File: src/rtl/data_sync_bus.sv
// Multi-flop bus synchronizer: the enable crosses through a NUM_STAGES chain and its
// rising edge captures the held source bus. Optional sync_valid flag via SYNC_BUS_VALID_EN.
module data_sync_bus #(
  parameter int unsigned NUM_STAGES = 5,
  parameter int unsigned BUS_WIDTH  = 8
) (
  input  logic                 CLK,
  input  logic                 RST,
  input  logic [BUS_WIDTH-1:0] unsync_bus,
  input  logic                 bus_enable,
  output logic [BUS_WIDTH-1:0] sync_bus,
  output logic                 enable_pulse
`ifdef SYNC_BUS_VALID_EN
  ,
  output logic                 sync_valid
`endif
);

  logic [NUM_STAGES-1:0] r_sync_chain;
  logic                  r_pulse_ff;
  logic                  w_sync_en;
  logic                  w_pulse_comb;

  // Enable synchronizer chain; only the enable crosses, the bus is assumed quiet
  always_ff @(posedge CLK) begin
    if (!RST) begin
      r_sync_chain <= '0;
    end else begin
      r_sync_chain <= {r_sync_chain[NUM_STAGES-2:0], bus_enable};
    end
  end

  assign w_sync_en    = r_sync_chain[NUM_STAGES-1];
  assign w_pulse_comb = w_sync_en & ~r_pulse_ff;

  // Rising-edge detect of the synchronized enable, then registered outputs
  always_ff @(posedge CLK) begin
    if (!RST) begin
      r_pulse_ff   <= 1'b0;
      enable_pulse <= 1'b0;
      sync_bus     <= '0;
    end else begin
      r_pulse_ff   <= w_sync_en;
      enable_pulse <= w_pulse_comb;
      if (w_pulse_comb) begin
        sync_bus <= unsync_bus;
      end
    end
  end

`ifdef SYNC_BUS_VALID_EN
  // Sticky flag: at least one word has been captured since reset
  always_ff @(posedge CLK) begin
    if (!RST) begin
      sync_valid <= 1'b0;
    end else if (w_pulse_comb) begin
      sync_valid <= 1'b1;
    end
  end
`endif

endmodule

File: config.mk
export PLATFORM = asap7
export DESIGN_NAME = data_sync_bus
export DESIGN_NICKNAME = d
export VERILOG_FILES = /design/src/rtl/data_sync_bus.sv
export SDC_FILE = /design/constraint.sdc
export NUM_CORES = 1
export LEC_CHECK = 0
export BUFFER_PORTS_ARGS = -buffer_cell BUFx2_ASAP7_75t_R
export CAP_MARGIN = 15
export CORE_MARGIN = 1
export CORE_UTILIZATION = 40
export CORNER = WC
export DETAILED_ROUTE_END_ITERATION = 16
export MAX_ROUTING_LAYER = M5
export PLACE_DENSITY_LB_ADDON = 0.15
export RECOVER_POWER = 25
export SETUP_SLACK_MARGIN = 20.0
export SYNTH_ARGS = -nofsm -noshare
export SYNTH_HDL_FRONTEND = slang
export SYNTH_SLANG_ARGS = --single-unit
File: constraint.sdc
# times in ps, capacitances in fF
create_clock -name CLK -period 745 [get_ports CLK]
set_clock_uncertainty 15 [all_clocks]
set_input_delay 111.75 -clock CLK [delete_from_list [all_inputs] [get_ports CLK]]
set_output_delay 111.75 -clock CLK [all_outputs]
set_load 0.5 [all_outputs]
==> results of run 1 <==
worst max-delay path, cell delays in order, from the launching register on:
cell      delay (ps)
DFFHQNx1          80
INVx1             21
BUFx2             29
placed cells by master (no fill, tap or decap):
cell / Yosys / final
INVx1: 13 / 14
AND3x1: 1 / 1
INVx2: 2 / 1
AND2x2: 6 / 6
BUFx2: 1 / 23
AND2x4: 1 / 1
OA211x2: 8 / 8
OR3x1: 8 / 8
DFFHQNx1: 15 / 15
where the power goes:
group / total (mW) / switching (mW) / leakage, nW / internal, mW
sequential: 0.0192 / 0.000111 / 38.5 / 0.0190
combinational: 0.00175 / 0.000637 / 88.6 / 0.00102
clock: 0.00979 / 0.00554 / 3.77 / 0.00424
total: 0.0307 / 0.00629 / 131 / 0.0243
flip-flops by register name, summed over array words and instances (netlist names):
signal,count
r_pulse_ff,1
r_sync_chain,5
sync_bus,8
enable_pulse,1
worst min path at each step:
stage	to	cells after the start	startpoint
detailed placement	r_sync_chain[2]$_SDFF_PN0_	2	r_sync_chain[1]$_SDFF_PN0_
global route	r_sync_chain[0]$_SDFF_PN0_	2	bus_enable
finish	r_sync_chain[0]$_SDFF_PN0_	2	bus_enable
global placement	r_sync_chain[1]$_SDFF_PN0_	2	r_sync_chain[0]$_SDFF_PN0_
floorplan	r_sync_chain[1]$_SDFF_PN0_	2	r_sync_chain[0]$_SDFF_PN0_
CTS	r_sync_chain[0]$_SDFF_PN0_	2	bus_enable
metal layers:
metal / routed length [um] / vias to the layer above
M5: 7 / 0
M4: 12 / 11
M1: - / 217
M2: 61 / 224
M6: 0 / 0
M3: 39 / 27
M7: 0 / -
metrics by stage:
| step | area, um^2 | hold WS (ps) |
|---|---|---|
| 6_report | 10.1 | 61.2 |
| 5_1_grt | 10.1 | 56.3 |
| 4_1_cts | 10.1 | 59.4 |
| 3_5_place_dp | 9.83 | 76.3 |
| 3_3_place_gp | 9.83 | 75.5 |
| 2_1_floorplan | 8.84 | 75.0 |
cells by family after synthesis:
| family | Yosys count | share of synthesized area, % |
|---|---|---|
| compound gates | 8 | 10.6 |
| buf+inv | 25 | 23.4 |
| simple gates | 16 | 16.5 |
| flops | 15 | 49.5 |
area by class of cell:
cell class              instances  area share, %
clock buffers                   4           2.89
inverters                      15           6.64
multi-input cells              24           23.7
flip-flops and latches         15           43.3
well taps                      34           9.81
repair buffers                 19           13.7
==> out/metrics.cfg, run 1 <==
[run_status]
run_status = complete, no violations

[yosys]
avgSynthCellArea_um2 = 0.138
syn_inst = 64
synth_top_area_share_pct = 49.5
synthArstFlopShare_pct = 0
synth.net_count = 75
yosysMostFrequentCell = DFFHQNx1
yosysTopAreaCell = DFFHQNx1
synth_area_um2 = 8.84
yosys-top-cells-area = DFFHQNx1, BUFx6f, OA211x2
ys_warn_count = 1
ys_seq_area_share_pct = 49.5
yosysUniqueCellTypes = 10
ys_seq_elements = 15
synthTopCellsByCount = DFFHQNx1, INVx1, BUFx6f
synth_top_flop_cell = DFFHQNx1

[sta]
relSlewSlack_pct = 70.0
hold_viol = 0
fmax_ghz = 3.14
layout_min_cycle_time_ps = 319
setup_violations = 0
fin_crit_sh_pct = 42.8
grt_setup_unrepaired = no
tns_ps = 0
setup_slack_ps = 426
slew_violations = 0
worst_pin_slew_ps = 96.0

[global_routing]
grt_max_degree = 16
grt.m4_usage_pct = 2.04
overflow = 0
grt_use_m3_pct = 4.87
groute.usage.overall_pct = 4.70
grt_busiest_layer = M2
grt_pass1_wl_um = 194
use_m2_pct = 9.02
grt_pass1_vias = 471

[setup_path]
crit_path_start_kind = flop
worstSetupPathType = flop to primary output
r2r_setup_slack_ps = 464
startpoint = sync_bus[5]$_SDFFE_PN0P_
cp_data_arrival_time_ps = 192
end_kind = primary output
crit_path_max_fanout = 2
cp-endpoint = sync_bus[5]
worst-r2r-cell-count = 3
rr_startpoint = r_sync_chain[4]$_SDFF_PN0_
crit_required_ps = 618
r2r_end = sync_bus[3]$_SDFFE_PN0P_

[cts]
root_buffer = BUFx2
cts_hold_buf = 0
cts_resized = 0
clk_pin_slew_ps = 40
clk_latency_ps = 62
cts_sinks = 15
post-cts-setup-buffers = 0
cts_buffer_depth = 2
h-tree-depth = 1
cts_tree = done
cts_buffers = 3

[layout]
multi_input_area_um2 = 2.39
stdcell_count = 111
utilization_pct = 47.4
fin_nets = 89
fill_cells = 120
drive_above_1_share_pct = 50.6
syn_to_final_growth_pct = 14.4
n_antenna_cell = 0
ff_latch_area_um2 = 4.37

[die]
die_y_um = 6.70
pin_count = 20
dieWidth_um = 6.70
start_util_pct = 41.4
coreArea_um2 = 21.3
rows = 17
die-area_um2 = 44.9

[power]
ir_drop_mv = 0.856
power.leakage_nw = 131
power_uw = 30.7
power_density_nw_per_um2 = 3040

[route]
routed_wl_um = 120
vias = 479
dr.pass1.iters = 2
viasPerCell = 4.32
wl_per_cell_um = 1.08
post-route-drc-count = 0
ant_nets = 0
drt_iter0_markers = 13

[placement]
gp_congestion = 0.517
hpwl_um = 91.5
dp_slack_ps = 479
dpl.cell_count = 107
numPortBuffers = 19

[job]
drv_cap = 0

[hold_path]
hold_path.class = input port to flop

Note: power is estimated with default switching activity, not from simulation.
==> inputs of run 2 (changes only) <==
Clock period 745 ps to 300 ps, I/O delays scaled along.
==> out/metrics.cfg, run 2 (same netlist as run 1, synthesis figures left out) <==
[run_status]
run_status = complete, no violations  ; unchanged

[setup_path]
end_kind = flop  ; was primary output
worstSetupPathType = flop to flop  ; was flop to primary output
cp-endpoint = sync_bus[3]$_SDFFE_PN0P_  ; was sync_bus[5]
r2r_end = sync_bus[3]$_SDFFE_PN0P_  ; unchanged
rr_startpoint = r_sync_chain[4]$_SDFF_PN0_  ; unchanged
crit_family = flip-flops  ; unchanged
startpoint = r_sync_chain[4]$_SDFF_PN0_  ; was sync_bus[5]$_SDFFE_PN0P_
worst-r2r-cell-count = 3  ; unchanged
cp_data_arrival_time_ps = 296  ; was 192 ps
crit_path_max_fanout = 9  ; was 2
cp_num_buf_inv = 1  ; was 2
r2r_setup_slack_ps = 32  ; was 464 ps
crit_required_ps = 328  ; was 618 ps
crit_path_start_kind = flop  ; unchanged
path_depth = 3  ; was 2
crit_chain = INVx2 -> AND2x4 -> OA211x2  ; was INVx1 -> BUFx2
cp_slowest_stage_delay_ps = 123  ; was 80 ps
cp_slowest_cell = DFFHQNx1  ; unchanged

[sta]
hold_viol = 0  ; unchanged
relSlewSlack_pct = 68.1  ; was 70.0%
whs_ps = 15.7  ; was 61.2 ps
setup_violations = 0  ; unchanged
fin_crit_sh_pct = 89.4
slew_violations = 0  ; unchanged
layout_min_cycle_time_ps = 268
grt_setup_unrepaired = no  ; unchanged
tns_ps = 0  ; unchanged
worst_pin_slew_ps = 102  ; was 96.0 ps
fmax_ghz = 3.73

[job]
drv_cap = 0  ; unchanged

[die]
dieWidth_um = 6.70  ; unchanged
coreArea_um2 = 21.3  ; unchanged
die_y_um = 6.70  ; unchanged
rows = 17  ; unchanged
pin_count = 20  ; unchanged
start_util_pct = 41.4  ; unchanged
die-area_um2 = 44.9  ; unchanged

[hold_path]
min_path_cells = 2  ; unchanged
hold_path.class = input port to flop  ; unchanged

[power]
power_density_nw_per_um2 = 7500  ; was 3040 nW/um^2
power.leakage_nw = 133  ; was 131 nW
p_comb_share_pct = 5.8  ; was 5.7%
ir_drop_mv = 1.97  ; was 0.856 mV
switching_power_uw = 15.9  ; was 6.29 uW
power_switching_share_pct = 20.7  ; was 20.5%
power.share.clock_pct = 32.0  ; was 31.9%
p_int_uw = 60.5  ; was 24.3 uW
p_seq_share_pct = 62.2  ; was 62.5%

[cts]
h-tree-depth = 1  ; unchanged
cts_buffers = 3  ; unchanged
post-cts-setup-buffers = 0  ; unchanged
root_buffer = BUFx2  ; unchanged
cts_tree = done  ; unchanged
cts_sinks = 15  ; unchanged
cts_buffer_depth = 2  ; unchanged
clk_pin_slew_ps = 40  ; about the same
clk_latency_ps = 62  ; about the same

[route]
routed_wl_um = 121  ; was 120 um
ant_nets = 0  ; unchanged
vias = 511  ; was 479
wl_per_cell_um = 1.08  ; about the same
post-route-drc-count = 0  ; unchanged
drt_iter0_markers = 18  ; was 13
dr.pass1.iters = 2  ; unchanged
viasPerCell = 4.56  ; was 4.32

[global_routing]
overflow = 0  ; unchanged
grt_pass1_wl_um = 191  ; was 194 um
groute.usage.overall_pct = 4.59  ; was 4.70%
grt_max_degree = 16  ; unchanged
grt_pass1_vias = 484  ; was 471

[layout]
syn_to_final_growth_pct = 15.4  ; was 14.4%
fill_cells = 121  ; was 120
ff_latch_area_um2 = 4.37  ; unchanged
fin_nets = 90  ; was 89
multi_input_area_um2 = 2.39  ; unchanged
layout_commonest_cell = BUFx2  ; unchanged
largestRegisters = sync_bus (8), r_sync_chain (5)  ; unchanged
largest_register_ff_count = 8  ; unchanged
n_antenna_cell = 0  ; unchanged
drive_above_1_share_pct = 52.6  ; was 50.6%
layout_common_cells = BUFx2, DFFHQNx1, INVx1, OR3x1, OA211x2  ; unchanged
registers.top_by_ff_count = sync_bus  ; unchanged

[placement]
hpwl_um = 91  ; was 91.5 um
numPortBuffers = 19  ; unchanged
gp_congestion = 0.517  ; about the same

[run 2: layout make-up]
class,count,share of cell area (%)
timing repair buffer,20,14.3
inverter,15,6.72
multi-input combinational,24,23.5
sequential,15,42.9
clock buffer,4,2.86
tap,34,9.73
[run 2: power groups by stage]
stage / Combinational (mW) / Clock (mW) / Sequential, mW
5_1_grt: 0.00467 / 0.0263 / 0.0476
2_1_floorplan: 0.00292 / 0 / 0.0495
6_report: 0.00441 / 0.0245 / 0.0476
3_5_place_dp: 0.00426 / 0 / 0.0495
4_1_cts: 0.00445 / 0.0248 / 0.0476
3_3_place_gp: 0.00430 / 0 / 0.0495
[run 2: layer usage]
layer  wire, um  share of wire, %  track usage, %
M2           57                47            8.84
M3           38                31            4.43
M4           17                14            2.62
M5            7               5.8            1.99
M6            0                 0               -
M7            0                 0               -
[run 2: worst min path at each step]
stage / from / to / slack, ps
floorplan: bus_enable / r_sync_chain[0]$_SDFF_PN0_ / 41
global placement: bus_enable / r_sync_chain[0]$_SDFF_PN0_ / 67
detailed placement: bus_enable / r_sync_chain[0]$_SDFF_PN0_ / 67
CTS: RST / enable_pulse$_SDFF_PN0_ / 16
global route: RST / enable_pulse$_SDFF_PN0_ / 15
finish: RST / enable_pulse$_SDFF_PN0_ / 16
[run 2: worst register-to-register path, delay by kind of cell (launching register included)]
kind / cells / stage delay [ps]
flops: 1 / 123
buf+inv: 1 / 30
compound gates: 1 / 40
simple gates: 1 / 41
[run 2: stage by stage]
| stage | instances | setup WS [ps] | cell area (um^2) | total power [mW] | util [%] |
|---|---|---|---|---|---|
| after global placement | 107 | 36.6 | 9.83 | 0.0538 | 46.1 |
| final | 112 | 31.7 | 10.2 | 0.0765 | 47.8 |
| after global routing | 112 | 20.0 | 10.2 | 0.0786 | 47.8 |
| after detailed placement | 107 | 33.2 | 9.83 | 0.0538 | 46.1 |
| after CTS | 112 | 28.4 | 10.2 | 0.0769 | 47.8 |
| after floorplan | 64 | 35.0 | 8.84 | 0.0524 | - |
[run 2: what timing repair did]
action	4_1_cts	5_1_grt
endpoints found under the hold margin	1	0
setup endpoints to repair	0	0
hold buffers	1	0
gates resized for setup	0	0
==> inputs of run 3 (changes only) <==
Settings changed: CELL_PAD_IN_SITES_DETAIL_PLACEMENT from default to 1, CELL_PAD_IN_SITES_GLOBAL_PLACEMENT from default to 2, CORE_UTILIZATION 40 to 33, CTS_BUF_LIST from default to BUFx2_ASAP7_75t_R.
==> out/metrics.cfg, run 3 (same netlist as run 1, synthesis figures left out) <==
[route]
routed-wl-m4_um = 14  ; was 17 um
vias = 509  ; was 511
drt_iter0_markers = 4  ; was 18
m2_length_um = 60  ; was 57 um
wl_per_cell_um = 1.15  ; was 1.08 um
post-route-drc-count = 0  ; unchanged
viasPerCell = 4.46  ; was 4.56
dr.pass1.iters = 2  ; unchanged
ant_nets = 0  ; unchanged
routed_wl_um = 131  ; was 121 um
wl_m3_um = 48  ; was 38 um

[hold_path]
min_path_cells = 2  ; unchanged
hold_path.class = input port to flop  ; unchanged
whs_endpoint = enable_pulse$_SDFF_PN0_  ; unchanged
hold_start = RST  ; unchanged

[power]
ir_drop_mv = 2.01  ; was 1.97 mV
power_density_nw_per_um2 = 7500  ; about the same
power.leakage_nw = 133  ; unchanged

[sta]
whs_ps = 17.3  ; was 15.7 ps
layout_min_cycle_time_ps = 269  ; was 268 ps
setup_violations = 0  ; unchanged
fin_crit_sh_pct = 89.7  ; was 89.4%
worst_pin_slew_ps = 101  ; was 102 ps
slew_violations = 0  ; unchanged
hold_viol = 0  ; unchanged
grt_setup_unrepaired = no  ; unchanged
fmax_ghz = 3.71  ; was 3.73 GHz
relSlewSlack_pct = 68.3  ; was 68.1%
tns_ps = 0  ; unchanged

[setup_path]
crit_path_max_fanout = 9  ; unchanged
r2r_setup_slack_ps = 31  ; was 32 ps
cp_slowest_cell = DFFHQNx1  ; unchanged
startpoint = r_sync_chain[4]$_SDFF_PN0_  ; unchanged
r2r_end = sync_bus[4]$_SDFFE_PN0P_  ; was sync_bus[3]$_SDFFE_PN0P_
cp_data_arrival_time_ps = 297  ; was 296 ps
crit_chain = INVx2 -> AND2x4 -> OA211x2  ; unchanged
crit_required_ps = 328  ; about the same
cp_num_buf_inv = 1  ; unchanged
path_depth = 3  ; unchanged
crit_path_start_kind = flop  ; unchanged
rr_startpoint = r_sync_chain[4]$_SDFF_PN0_  ; unchanged
worstSetupPathType = flop to flop  ; unchanged
worst-r2r-cell-count = 3  ; unchanged
end_kind = flop  ; unchanged
cp_slowest_stage_delay_ps = 123  ; about the same
crit_family = flip-flops  ; unchanged

[global_routing]
grt_pass1_vias = 536  ; was 484
grt_max_degree = 16  ; unchanged
groute.usage.overall_pct = 4.37  ; was 4.59%
grt_pass1_wl_um = 211  ; was 191 um
overflow = 0  ; unchanged

[cts]
post-cts-setup-buffers = 0  ; unchanged
cts_resized = 0  ; unchanged
cts_buffer_depth = 2  ; unchanged
clk_latency_ps = 63  ; was 62 ps
clk_pin_slew_ps = 42  ; was 40 ps
cts_tree = done  ; unchanged
cts_hold_buf = 1  ; unchanged
cts_sinks = 15  ; unchanged
h-tree-depth = 1  ; unchanged
root_buffer = BUFx2  ; unchanged
cts_buffers = 3  ; unchanged

[die]
rows = 18  ; was 17
coreArea_um2 = 24.9  ; was 21.3 um^2
die_y_um = 7.17  ; was 6.70 um
dieWidth_um = 7.17  ; was 6.70 um
die-area_um2 = 51.5  ; was 44.9 um^2
start_util_pct = 35.4  ; was 41.4%
pin_count = 20  ; unchanged

[layout]
layout_commonest_cell = BUFx2  ; unchanged
fill_cells = 168  ; was 121
largest_register_ff_count = 8  ; unchanged
syn_to_final_growth_pct = 16.0  ; was 15.4%
registers.top_by_ff_count = sync_bus  ; unchanged
largestRegisters = sync_bus (8), r_sync_chain (5)  ; unchanged
multi_input_area_um2 = 2.39  ; unchanged
drive_above_1_share_pct = 52.6  ; unchanged
fin_nets = 90  ; unchanged
stdcell_count = 114  ; was 112
layout_common_cells = BUFx2, DFFHQNx1, INVx1, OR3x1, OA211x2  ; unchanged
n_antenna_cell = 0  ; unchanged
ff_latch_area_um2 = 4.37  ; unchanged

[placement]
numPortBuffers = 19  ; unchanged
hpwl_um = 100  ; was 91 um
dpl.cell_count = 109  ; was 107
gp_congestion = 0.510  ; was 0.517

[run_status]
run_status = complete, no violations  ; unchanged

[job]
drv_cap = 0  ; unchanged

==> run 3: final cells by class <==
cell class / count / share of cell area, %
inverters: 15 / 6.69
repair buffers: 20 / 14.2
well taps: 36 / 10.2
multi-input cells: 24 / 23.3
clock buffers: 4 / 2.84
flip-flops and latches: 15 / 42.7
==> run 3: metrics by stage <==
step / utilization [%] / power, mW / setup WS [ps] / cell area, um^2
final: 41.1 / 0.0768 / 30.8 / 10.2
after global routing: 41.1 / 0.0793 / 20.5 / 10.2
after CTS: 41.1 / 0.0776 / 27.7 / 10.2
after detailed placement: 39.6 / 0.0538 / 32.3 / 9.89
after global placement: 39.6 / 0.0538 / 35.1 / 9.89
after floorplan: - / 0.0524 / 35.0 / 8.84
==> run 3: report_power, final <==
part	switching [mW]	internal [mW]	total [mW]
logic	0.00166	0.00267	0.00442
clock network	0.0143	0.0105	0.0248
registers	0.000291	0.0473	0.0476
==> run 3: worst max-delay path by stage <==
stage                                          end  slack (ps)
after floorplan           sync_bus[0]$_SDFFE_PN0P_          35
after detailed placement  sync_bus[7]$_SDFFE_PN0P_          32
final                     sync_bus[4]$_SDFFE_PN0P_          31
after global routing      sync_bus[4]$_SDFFE_PN0P_          20
after global placement    sync_bus[4]$_SDFFE_PN0P_          35
after CTS                 sync_bus[4]$_SDFFE_PN0P_          28
==> run 3: layer usage <==
layer	vias up	track usage (%)	share of wire, %
M6	0	-	0
M2	253	7.57	46
M4	9	1.99	11
M5	0	1.94	5.3
M7	-	-	0
M1	219	-	-
M3	28	5.28	37
